File: src/rtl/moving_avg_filter.sv
// rtl/moving_avg_filter.sv - boxcar moving-average stage over the last 2^LOG2_N accepted samples
module moving_avg_filter #(
  parameter int Width  = 10,
  parameter int LOG2_N = 3
) (
  input  logic                    clk,
  input  logic                    rst_n,
  input  logic                    en,
  input  logic                    clr,
  input  logic                    valid_in,
  input  logic signed [Width-1:0] data_in,
  output logic signed [Width-1:0] data_out,
  output logic                    valid_out,
  output logic                    primed
);

  localparam int N  = 1 << LOG2_N;
  localparam int SW = Width + LOG2_N;
  localparam logic [LOG2_N:0] FILL_LAST = (LOG2_N + 1)'(N - 1);

  typedef enum logic {FILL, RUN} state_e;

  state_e                  state_q, state_d;
  logic signed [Width-1:0] win_q [N];
  logic signed [Width-1:0] win_d [N];
  logic signed [SW-1:0]    sum_q, sum_d, sum_next;
  logic [LOG2_N-1:0]       wr_ptr_q, wr_ptr_d;
  logic [LOG2_N:0]         fill_cnt_q, fill_cnt_d;
  logic signed [Width-1:0] data_out_q, data_out_d;
  logic                    valid_out_q, valid_out_d;
  logic signed [Width-1:0] old_sample;

  // Sliding-window update: swap the oldest sample for the new one in the running sum.
  always_comb begin
    old_sample = win_q[wr_ptr_q];
    sum_next   = sum_q + {{LOG2_N{data_in[Width-1]}}, data_in}
                       - {{LOG2_N{old_sample[Width-1]}}, old_sample};
  end

  // Next-state logic: flush has priority, then accept, otherwise hold with no strobe.
  always_comb begin
    state_d     = state_q;
    win_d       = win_q;
    sum_d       = sum_q;
    wr_ptr_d    = wr_ptr_q;
    fill_cnt_d  = fill_cnt_q;
    data_out_d  = data_out_q;
    valid_out_d = 1'b0;
    if (clr) begin
      state_d    = FILL;
      win_d      = '{default: '0};
      sum_d      = '0;
      wr_ptr_d   = '0;
      fill_cnt_d = '0;
      data_out_d = '0;
    end else if (en && valid_in) begin
      win_d[wr_ptr_q] = data_in;
      wr_ptr_d        = wr_ptr_q + 1'b1;
      sum_d           = sum_next;
      case (state_q)
        FILL: begin
          fill_cnt_d = fill_cnt_q + 1'b1;
          if (fill_cnt_q == FILL_LAST) begin
            state_d     = RUN;
            valid_out_d = 1'b1;
            // Upper bits of the sum are the floor-divided average (arithmetic shift).
            data_out_d  = sum_next[SW-1:LOG2_N];
          end
        end
        RUN: begin
          valid_out_d = 1'b1;
          data_out_d  = sum_next[SW-1:LOG2_N];
        end
        default: state_d = FILL;
      endcase
    end
  end

  // State and datapath registers with asynchronous power-up clear.
  always_ff @(posedge clk or negedge rst_n) begin
    if (!rst_n) begin
      state_q     <= FILL;
      win_q       <= '{default: '0};
      sum_q       <= '0;
      wr_ptr_q    <= '0;
      fill_cnt_q  <= '0;
      data_out_q  <= '0;
      valid_out_q <= 1'b0;
    end else begin
      state_q     <= state_d;
      win_q       <= win_d;
      sum_q       <= sum_d;
      wr_ptr_q    <= wr_ptr_d;
      fill_cnt_q  <= fill_cnt_d;
      data_out_q  <= data_out_d;
      valid_out_q <= valid_out_d;
    end
  end

  assign data_out  = data_out_q;
  assign valid_out = valid_out_q;
  assign primed    = (state_q == RUN);

endmodule

File: config.mk
export PLATFORM = asap7
export DESIGN_NAME = moving_avg_filter
export DESIGN_NICKNAME = d
export VERILOG_FILES = /design/src/rtl/moving_avg_filter.sv
export SDC_FILE = /design/constraint.sdc
export NUM_CORES = 1
export LEC_CHECK = 0
export BUFFER_PORTS_ARGS = -buffer_cell BUFx3_ASAP7_75t_R
export CAP_MARGIN = 30
export CORE_MARGIN = 1
export CORE_UTILIZATION = 55
export CORNER = BC
export CTS_CLUSTER_DIAMETER = 8
export DETAILED_ROUTE_END_ITERATION = 8
export GPL_TIMING_DRIVEN = 0
export HOLD_SLACK_MARGIN = 6.0
export PLACE_DENSITY_LB_ADDON = 0.08
export SLEW_MARGIN = 0
export SYNTH_ARGS = -nofsm -noshare
export SYNTH_HDL_FRONTEND = slang
export SYNTH_SLANG_ARGS = --single-unit
File: constraint.sdc
# times in ps, capacitances in fF
create_clock -name clk -period 605 [get_ports clk]
set_input_delay 121 -clock clk [delete_from_list [all_inputs] [get_ports clk]]
set_output_delay 121 -clock clk [all_outputs]
set_load 1 [all_outputs]
**Word-level counts from Yosys, hierarchy flattened**

Index checks and enable logic that the tools add are counted.

- Register bits after elaboration: 112
- Output and inout port bits: 12

- Add/sub/neg operators: 4
- Order comparisons: 2
- Equal/unequal tests: 3
- Multiplexer cells: 26
- Bitwise operators: 2
- Reduce and logical (&&, ||, !) cells: 5

Operators by type and width:

| operator | number |
|---|---|
| two-way mux 80 bit | 2 |
| bitwise mux 80 bit | 1 |
| two-way mux 10 bit | 6 |
| binary-select mux 10 bit (select 3 bit) | 1 |
| demux 10 bit (select 3 bit) | 1 |
| two-way mux 13 bit | 2 |
| case mux 10 bit (2 select lines) | 1 |
| adder 13 bit | 1 |
| subtractor 13 bit | 1 |
| two-way mux 4 bit | 3 |
| two-way mux 1 bit | 6 |
| two-way mux 3 bit | 2 |
| adder 4 x 1 -> 4 bit (second input constant) | 1 |
| equality test 4 x 3 -> 1 bit (second input constant) | 1 |
| greater-or-equal comparator 4 bit (second input constant) | 1 |
| less-than comparator 4 x 1 -> 1 bit (second input constant) | 1 |
| NOT 3 -> 4 bit | 1 |
| AND reduction 2 bit | 2 |
| adder 3 x 1 -> 3 bit (second input constant) | 1 |
| != test 3 bit (second input constant) | 1 |
| logical AND 1 bit | 2 |
| != test 2 bit (second input constant) | 1 |
| case mux 1 bit (2 select lines) | 1 |
| nonzero test 2 bit | 1 |
| NOT 1 bit | 1 |

**Longest topological paths before layout**

Gate-level depths: netlist of the first run.

- Depth after elaboration: 9
- Depth in mapped cells: 17

**Worst setup path before layout of the first run**

Ideal clock, no wire load.

- Path type: register -> register
- Start point: reg wr_ptr_q[1]
- End point: reg sum_q[12]
- Setup time: 5.7 ps
- Arrival: 418.3 ps
- Required time: 599.3 ps
- Setup slack: 181.0 ps
- Stages on the path, launching flop included: 16
- Cell sequence: DFFASRHQNx1 BUFx6f BUFx2 BUFx2 AND2x2 AO21x1 OA222x2 OAI21x1 FAx1 XOR2x2 OA211x2 AND2x2 AO221x1 OA221x2 OA211x2 OR3x1

- Word-level cells in the longest chain between the ends: 7

Ends and longest elaborated chain:

| item | line | RTL |
|---|---|---|
| start, declared | 27 | `logic [LOG2_N-1:0] wr_ptr_q, wr_ptr_d;` |
| start signal, assigned | 93 | `wr_ptr_q <= wr_ptr_d;` |
| NOT 3 -> 4 bit (implied by the code) | 35 | `old_sample = win_q[wr_ptr_q];` |
| binary-select mux 10 bit (select 3 bit) | 35 |  |
| two-way mux 10 bit (implied by the code) (2 in series) | 35 |  |
| subtractor 13 bit | 37 | `- {{LOG2_N{old_sample[Width-1]}}, old_sample};` |
| two-way mux 13 bit | 56 | `end else if (en && valid_in) begin` |
| two-way mux 13 bit | 49 | `if (clr) begin` |
| end signal, assigned | 92 | `sum_q <= sum_d;` |
| end, declared | 26 | `logic signed [SW-1:0] sum_q, sum_d, sum_next;` |

Every way passes these cells. The select of a mux whose other input is x is not followed.
A chain may end at the register's enable or synchronous reset.

**Final worst setup path of the first run**

Ends and elaborated chain as after synthesis.

==> results of run 1 <==
==> layer usage <==
metal  global-route usage, %  routed length, um  up-vias
M7                         0                  0        -
M6                         0                  0        0
M5                     2.574                 43        0
M4                     2.645                265       36
M3                     24.69               1131      514
M2                     27.61                751     3992
M1                         -                  -     2445
==> stage by stage <==
stage                     util, %  power [mW]  cells  cell area, sq um  hold WS [ps]
after CTS                   63.93      0.6118    897             109.2         47.63
final                       63.93      0.6126    897             109.2         47.12
after global placement      62.36      0.4427    880             106.5         46.93
after detailed placement    62.55      0.4471    881             106.8         47.18
after floorplan                 -      0.4094    758             101.4         47.67
after global routing        63.93      0.6326    897             109.2         49.33
==> sequential cells by signal, indices dropped and copies added (netlist names) <==
signal and flops:
data_out 10, wr_ptr_q 3, win_q 80, sum_q 13
primed 1, valid_out 1, fill_cnt_q 4
==> cells by family (layout without fill, tap and decap cells) <==
family	Yosys count	after routing	share of synthesized area, %
compound gates	209	209	24.96
xor+xnor	21	21	3.488
fa+ha+maj	19	19	3.488
buf+inv	81	124	5.285
flops	112	112	43.97
other cells	1	112	0.04530
simple gates	204	204	18.77
==> Yosys cell counts <==
cell type and n:
AND3x1 11, OA22x2 2, DFFASRHQNx1 112, XNOR2x2 6, AO22x1 2, AND2x2 42
AO21x1 35, OA222x2 10, XOR2x2 15, AND2x4 1, FAx1 12, AO221x1 5
BUFx2 44, OR3x1 23, INVx2 2, OA221x2 1, MAJx2 7, BUFx3 1
AOI211x1 4, OA211x2 98, NOR3x1 2, OR2x2 5, INVx1 32, OA21x2 33
BUFx6f 2, OAI21x1 3, TIEHIx1 1, NAND2x1 99, AOI21x1 10, AO22x2 2
NOR2x1 16, OR4x1 5, AO32x1 4
==> how the worst max path moves through the flow <==
stage	start	end	slack, ps	cells after the start
after floorplan	wr_ptr_q[1]$_DFFE_PN0P_	sum_q[12]$_DFFE_PN0P_	181	15
after global placement	wr_ptr_q[1]$_DFFE_PN0P_	sum_q[12]$_DFFE_PN0P_	144	15
after detailed placement	wr_ptr_q[1]$_DFFE_PN0P_	sum_q[12]$_DFFE_PN0P_	142	15
after CTS	wr_ptr_q[1]$_DFFE_PN0P_	sum_q[12]$_DFFE_PN0P_	135	15
after global routing	wr_ptr_q[1]$_DFFE_PN0P_	sum_q[12]$_DFFE_PN0P_	120	15
final	wr_ptr_q[1]$_DFFE_PN0P_	sum_q[12]$_DFFE_PN0P_	130	15
==> tightest hold or removal path, delay by kind of cell (launching register included) <==
kind | cells | cell delay [ps]
buf+inv | 1 | 7
flops | 1 | 40
compound gates | 1 | 14
==> power groups by stage <==
stage                     sequential [mW]  clock [mW]  combinational (mW)
after floorplan                     0.186           0               0.223
after global placement              0.188           0               0.255
after detailed placement            0.188           0               0.260
after CTS                           0.182       0.169               0.260
after global routing                0.183       0.178               0.271
final                               0.182       0.168               0.262
==> final cells by class <==
cell class | instances | area [sq um] | share of cell area (%)
sequential | 112 | 42.46 | 38.89
timing repair buffer | 27 | 2.595 | 2.377
tap | 96 | 2.799 | 2.564
clock inverter | 5 | 0.9623 | 0.8815
inverter | 34 | 1.516 | 1.389
clock buffer | 11 | 1.385 | 1.269
multi-input combinational | 453 | 48.96 | 44.85
tie | 112 | 4.899 | 4.488
buffer | 47 | 3.587 | 3.286
==> results.md, run 1 <==
- Worst Setup Path Type: flop to flop
- Hpwl dp: 1551 um
- Crit. End Element: flop
- Max Slew Vio Count: 0
- Row cnt: 48
- Number of DRC markers in iteration 0: 197
- PostCTS Resize Cnt: 0
- Final worst slack: 130.0 ps
- Port buffer count: 26
- Worst path slowest cell: FAx1
- Drt wl/cell: 2.443 um
- PD cells: 5612 mW/mm^2
- Placer Congestion: 0.5892
- Commonest non-fill, non-tap cells in the layout: 112 x DFFASRHQNx1, 112 x TIEHIx1, 99 x NAND2x1, 98 x OA211x2, 44 x BUFx2
- Max-Cap Viols: 0
- CP max stage delay: 85 ps
- Status: completed
- All-Layer GR Usage: 11.80%
- Reg-to-Reg End: sum_q[12]$_DFFE_PN0P_
- Post-synthesis sequential area ratio: 43.97%
- Die X: 15.25 um
- Pin count of the biggest net entering global routing: 60
- Post-synthesis register bit count: 112
- Number of diodes: 0
- Flop pwr share: 29.8%
- Rel. slew slack: 56.92%
- DR vias/cell: 7.789
- Synth Area per Inst: 0.1492 sq um
- Internal power: 0.3643 mW
- R2R cell count: 15
- Worst EP arrival: 523 ps
- Synth top area cells: DFFASRHQNx1 44%, OA211x2 12%, NAND2x1 9.0%
- Fill count: 946
- Yosys cell types: 33
- Ports: 27
- Hold path startpoint: data_out[1]$_DFFE_PN0P_
- Initial core utilization: 56.55%
- Worst EP required: 653 ps
- CP startpoint kind: flop
- Synthesized cell area: 96.56 sq um
- Slew at the pin closest to its max-slew limit: 137.8 ps
- CTS sink count: 112
- Fin crit period: 475.0 ps
- Buf/Inv on CP: 3
- H-tree level count: 3
- Peak supply drop: 2345 uV
- Synthesis-to-layout area growth: 13.05%
- Share of post-route cells with drive strength above 1: 39.20%
- Switching fraction of total power: 40.53%
- DR pass1 iterations: 4
- Clk pwr share: 27.4%
- Setup slack, reg-to-reg: 130 ps
- Fin crit share: 78.51%
- Worst-path clk slew: 25 ps
- Vias in the first global route: 6230
- Hold Crit Depth: 2
- Cts hold-fix bufs: 0
- Cells after synthesis: 647
- Post-placement setup slack: 142.2 ps
- F_max: 2.105 GHz
- CP max FO: 10
- Yosys Warn Count: 1
- Routed WL: 2191 um
- Post-route antenna net violation count: 0
- CTS tree: built
- GRT overflow: 0
- Nets: 823
- Hold Path Class: flop to flop
- Endpoints failing hold: 0
- Critical R2R Launch: wr_ptr_q[1]$_DFFE_PN0P_
- Via Count: 6987
- Psw: 0.2483 mW
- Remaining DRCs: 0
- Yosys top cell by area: DFFASRHQNx1
- Clock buffer count from CTS: 9
- Clk buf depth: 2
- Cells along the critical path: BUFx6f -> BUFx2 -> BUFx2 -> AND2x2 -> AO21x1 -> OA222x2 -> OAI21x1 -> FAx1 -> XOR2x2 -> OA211x2 -> AND2x2 -> AO221x1 -> OA221x2 -> OA211x2 -> OR3x1
- Setup_tns: 0 ps
- Top cell type's share of synthesized area: 43.97%
- Die Y: 15.25 um
- Core Area: 170.8 sq um
- Final setup vio count: 0
- Hold Path Sink: data_out[1]$_DFFE_PN0P_
- First-pass GRT wire length: 3393 um
- CP delay by family, top: compound AO/OA/AOI/OAI gates
- CTS root buffer: BUFx4
- Worst Skew: 4.029 ps
- Die ar.: 232.6 sq um
- Postcts setup bufs: 0
- Logic pwr share: 42.8%
- Pleak: 56.63 nW
- Worst-Skew Late Latency: 52 ps
- RSZ-0062 raised after global routing: false
No activity file was read; power rests on OpenSTA's default activity.
==> run 2, diff against run 1 <==
- clock period: 605 -> 480 ps (I/O delays scaled with it)
==> run 2 against run 1 <==
Against the previous run:
- core utilization is 0.10 points higher
- non-clock buffer count grew 2
- clock-buffer cell count is the same
- largest power group unchanged
- highest routed layer unchanged
==> results.md, run 2 (same netlist as run 1, synthesis figures left out) <==
- Status: completed
- CP max FO: 10
- Setup slack, reg-to-reg: 15 ps
- Max Slew Vio Count: 0
- Worst Skew: 4.232 ps
- Endpoints failing hold: 0
- CP startpoint kind: flop
- PD cells: 7103 mW/mm^2
- Critical R2R Launch: wr_ptr_q[1]$_DFFE_PN0P_
- First-pass GRT wire length: 3393 um
- Share of post-route cells with drive strength above 1: 39.35%
- CTS root buffer: BUFx4
- Via Count: 6970
- DR vias/cell: 7.753
- Setup_tns: 0 ps
- Final core occ: 64.03%
- Remaining DRCs: 0
- Drt wl/cell: 2.445 um
- Final Total Pwr: 0.7766 mW
- M2 WL: 755 um
- Worst Setup Path Type: flop to flop
- Commonest non-fill, non-tap cells in the layout: 112 x DFFASRHQNx1, 112 x TIEHIx1, 99 x NAND2x1, 98 x OA211x2, 44 x BUFx2
- DR pass1 iterations: 4
- GRT overflow: 0
- Fin crit share: 96.77%
- Post-route antenna net violation count: 0
- Hold path startpoint: data_out[1]$_DFFE_PN0P_
- Worst EP arrival: 513 ps
- Slew at the pin closest to its max-slew limit: 139.0 ps
- Dpl cells: 881
- All-Layer GR Usage: 11.80%
- Synthesis-to-layout area growth: 13.23%
- CTS tree: built
- Fin area: 109.3 sq um
- Reg-to-Reg End: sum_q[12]$_DFFE_PN0P_
- Cts hold-fix bufs: 0
- Fin crit period: 464.5 ps
- R2R cell count: 17
- Biggest register: win_q
- Initial core utilization: 56.55%
- Max reg flops: 80
- Finished Layout Cells: 899
- DR WL M4: 261 um
- Pin count of the biggest net entering global routing: 60
- Hold slack final: 47.13 ps
- DR WL M3: 1136 um
- Hold Path Class: flop to flop
- Row cnt: 48
- F_max: 2.153 GHz
- H-tree level count: 3
- Hold Path Sink: data_out[1]$_DFFE_PN0P_
- Hold Crit Depth: 2
- Routed WL: 2198 um
- Die Y: 15.25 um
- Die X: 15.25 um
- Placed Area: 106.8 sq um
- Ports: 27
- Crit. End Element: flop
- Worst-path clk slew: 25 ps
- Nets: 825
- Fill count: 947
- Hpwl dp: 1551 um
- RSZ-0062 raised after global routing: false
- Clock buffer count from CTS: 9
- Final setup vio count: 0
- Final worst slack: 15.48 ps
- Port buffer count: 26
- Worst-Skew Late Latency: 52 ps
- Number of diodes: 0
- Vias in the first global route: 6230
- Clk buf depth: 2
- Peak supply drop: 2969 uV
- Number of DRC markers in iteration 0: 202
- Die ar.: 232.6 sq um
- Rel. slew slack: 56.56%
- PostCTS Resize Cnt: 0
- Post-placement setup slack: 17.18 ps
- Pleak: 56.76 nW
- Placer Congestion: 0.5892
- Max-Cap Viols: 0
- Core Area: 170.8 sq um
- Worst EP required: 528 ps
- CTS sink count: 112
-- run 2: cell count changes in the layout (fill, tap and decap cells not counted) --
cell | before | now
BUFx3 | 27 | 29
-- run 2: layout make-up --
type,instances,area [sq um],share of cell area [%]
tap,96,2.799,2.560
clock inverter,5,0.9623,0.8801
multi-input combinational,453,48.96,44.78
sequential,112,42.46,38.83
timing repair buffer,29,2.770,2.534
tie,112,4.899,4.481
inverter,34,1.516,1.387
clock buffer,11,1.385,1.267
buffer,47,3.587,3.280
-- run 2: where the power goes --
group | total [mW] | leakage [nW] | switching (mW) | internal [mW]
clock network | 0.212 | 1.57 | 0.129 | 0.0830
logic | 0.335 | 43.9 | 0.172 | 0.162
registers | 0.230 | 11.3 | 0.0130 | 0.217
-- run 2: worst max-delay path by stage --
stage	start	endpoint	slack (ps)	depth (start not counted)
finish	wr_ptr_q[1]$_DFFE_PN0P_	sum_q[12]$_DFFE_PN0P_	15	17
global route	wr_ptr_q[1]$_DFFE_PN0P_	sum_q[12]$_DFFE_PN0P_	1	17
CTS	wr_ptr_q[1]$_DFFE_PN0P_	sum_q[12]$_DFFE_PN0P_	10	15
detailed placement	wr_ptr_q[1]$_DFFE_PN0P_	sum_q[12]$_DFFE_PN0P_	17	15
global placement	wr_ptr_q[1]$_DFFE_PN0P_	sum_q[12]$_DFFE_PN0P_	19	15
floorplan	wr_ptr_q[1]$_DFFE_PN0P_	sum_q[12]$_DFFE_PN0P_	56	15
-- run 2: what timing repair did --
item                                    4_1_cts  5_1_grt
endpoints found under the setup margin        0        1
setup buffers                                 0        2
endpoints found under the hold margin         0        0
-- run 2: worst max-delay path, cell delays in order (launching register included) --
cell and delay [ps]:
DFFASRHQNx1 46, BUFx6f 18, INVx2 12, BUFx2 27, BUFx2 30, AO21x1 19, OA222x2 26, AOI21x1 11
FAx1 59, INVx1 17, FAx1 22, MAJx2 25, MAJx2 22, OA21x2 21, AO221x1 28, OA221x2 26
OA211x2 24, OR3x1 19
-- run 2: per-layer routing --
metal	GRT usage, %	part of all wire [%]
M3	24.69	52
M6	0	0
M5	2.574	2.0
M7	0	0
M4	2.645	12
M2	27.61	34
==> run 3, diff against run 2 <==
- CELL_PAD_IN_SITES_DETAIL_PLACEMENT: default -> 1
- CELL_PAD_IN_SITES_GLOBAL_PLACEMENT: default -> 1
- CORE_UTILIZATION: 55 -> 51
==> run 3 against run 2 <==
Against the previous run:
- non-clock buffer count grew 1
- fmax down 0.22%
- clock skew up 1.1 ps
- first-iteration DRC count up 6.4%
- die area rose by 6.8%
- register-to-register slack hardly changed
- cell area hardly changed
- wire length is 7.5% higher
- worst setup slack lost 1.0 ps
- critical path depth is 2 lower
==> results.md, run 3 (same netlist as run 1, synthesis figures left out) <==
- Port buffer count: 26
- Max Slew Vio Count: 0
- Die Y: 15.76 um
- Setup_tns: 0 ps
- Clock buffer count from CTS: 9
- H-tree level count: 3
- Worst EP required: 528 ps
- RSZ-0062 raised after global routing: false
- Final Total Pwr: 0.7645 mW
- CTS tree: built
- Initial core utilization: 52.15%
- Synthesis-to-layout area growth: 13.24%
- Setup slack, reg-to-reg: 14 ps
- Hold Path Sink: data_out[1]$_DFFE_PN0P_
- Status: completed
- First-pass GRT wire length: 3663 um
- Cells along the critical path: BUFx6f -> BUFx2 -> BUFx2 -> AND2x2 -> AO21x1 -> OA222x2 -> AOI21x1 -> FAx1 -> MAJx2 -> MAJx2 -> OA21x2 -> AO221x1 -> OA221x2 -> OA211x2 -> OR3x1
- Hpwl dp: 1695 um
- DR pass1 iterations: 4
- Post-route antenna net violation count: 0
- DR WL M3: 1223 um
- DR WL M4: 220 um
- Cts hold-fix bufs: 0
- Ports: 27
- Critical R2R Launch: wr_ptr_q[1]$_DFFE_PN0P_
- Worst Skew: 5.354 ps
- Peak supply drop: 2786 uV
- Fin crit period: 465.5 ps
- Worst EP arrival: 514 ps
- Number of DRC markers in iteration 0: 215
- Hold Path Class: flop to flop
- Biggest register: win_q
- CP startpoint kind: flop
- Pleak: 56.65 nW
- R2R cell count: 15
- M2 WL: 865 um
- CP max FO: 10
- Nets: 826
- Fin crit share: 96.99%
- Hold Crit Depth: 2
- PD cells: 6991 mW/mm^2
- All-Layer GR Usage: 11.91%
- CTS sink count: 112
- CTS root buffer: BUFx4
- Drt wl/cell: 2.614 um
- Max reg flops: 80
- Number of diodes: 0
- Worst Setup Path Type: flop to flop
- Commonest non-fill, non-tap cells in the layout: 112 x DFFASRHQNx1, 112 x TIEHIx1, 99 x NAND2x1, 98 x OA211x2, 44 x BUFx2
- Reg-to-Reg End: sum_q[12]$_DFFE_PN0P_
- Pin count of the biggest net entering global routing: 60
- PostCTS Resize Cnt: 0
- Placer Congestion: 0.6003
- Worst path slowest cell: FAx1
- Die X: 15.76 um
- Fin area: 109.4 sq um
- CP max stage delay: 80 ps
- Slew at the pin closest to its max-slew limit: 150.6 ps
- Final setup vio count: 0
- DR vias/cell: 7.798
- Core Area: 185.2 sq um
- Rel. slew slack: 52.94%
- Placed Area: 106.9 sq um
- GRT overflow: 0
- Share of post-route cells with drive strength above 1: 39.43%
- Routed WL: 2363 um
- Worst-Skew Late Latency: 54 ps
- Postcts setup bufs: 0
- Via Count: 7049
- Hold path startpoint: data_out[1]$_DFFE_PN0P_
- Endpoints failing hold: 0
- Max-Cap Viols: 0
- Row cnt: 50
- Clk buf depth: 2
- Worst-path clk slew: 27 ps
- Vias in the first global route: 6549
- Die ar.: 248.4 sq um
- Crit. End Element: flop
- Remaining DRCs: 0
- F_max: 2.148 GHz
[run 3: final cells by class]
class / count / area, sq um
fill: 1313 / 75.82
multi-input combinational: 453 / 48.96
sequential: 112 / 42.46
tie: 112 / 4.899
buffer: 47 / 3.587
tap: 100 / 2.916
timing repair buffer: 30 / 2.858
inverter: 34 / 1.516
clock buffer: 10 / 1.094
clock inverter: 6 / 1.064
[run 3: metal layers]
layer,global-route usage (%),vias up,share of wire [%]
M3,25.32,459,52
M5,2.987,0,2.2
M7,0,-,0
M4,1.740,35,9.3
M1,-,2451,-
M6,0,0,0
M2,27.86,4104,37
[run 3: power by group]
part / internal (mW) / switching (mW) / leakage (nW)
combinational: 0.162 / 0.172 / 44.0
clock: 0.0671 / 0.134 / 1.40
sequential: 0.217 / 0.0128 / 11.3
total: 0.446 / 0.319 / 56.7
[run 3: worst max-delay path by stage]
stage | start | end | slack [ps] | cells past startpoint
after floorplan | wr_ptr_q[1]$_DFFE_PN0P_ | sum_q[12]$_DFFE_PN0P_ | 56 | 15
after global placement | wr_ptr_q[1]$_DFFE_PN0P_ | sum_q[12]$_DFFE_PN0P_ | 13 | 15
after detailed placement | wr_ptr_q[1]$_DFFE_PN0P_ | sum_q[12]$_DFFE_PN0P_ | 9 | 15
after CTS | wr_ptr_q[1]$_DFFE_PN0P_ | sum_q[12]$_DFFE_PN0P_ | 4 | 15
after global routing | wr_ptr_q[1]$_DFFE_PN0P_ | sum_q[12]$_DFFE_PN0P_ | 7 | 15
final | wr_ptr_q[1]$_DFFE_PN0P_ | sum_q[12]$_DFFE_PN0P_ | 14 | 15
[run 3: critical path, delay by kind of cell (launching register included)]
family	cells	cell delay, ps
compound gates	7	154
fa+ha+maj	3	141
buf+inv	3	73
flops	1	46
simple gates	2	40
[run 3: through the flow]
stage / setup slack, ps / hold WS [ps] / instances / utilization (%)
final: 14.47 / 48.31 / 904 / 59.06
after global routing: 6.542 / 52.16 / 904 / 59.06
after CTS: 4.001 / 49.66 / 901 / 58.91
after detailed placement: 8.624 / 49.26 / 885 / 57.75
after global placement: 12.55 / 46.98 / 884 / 57.57
after floorplan: 56.00 / 47.67 / 758 / -
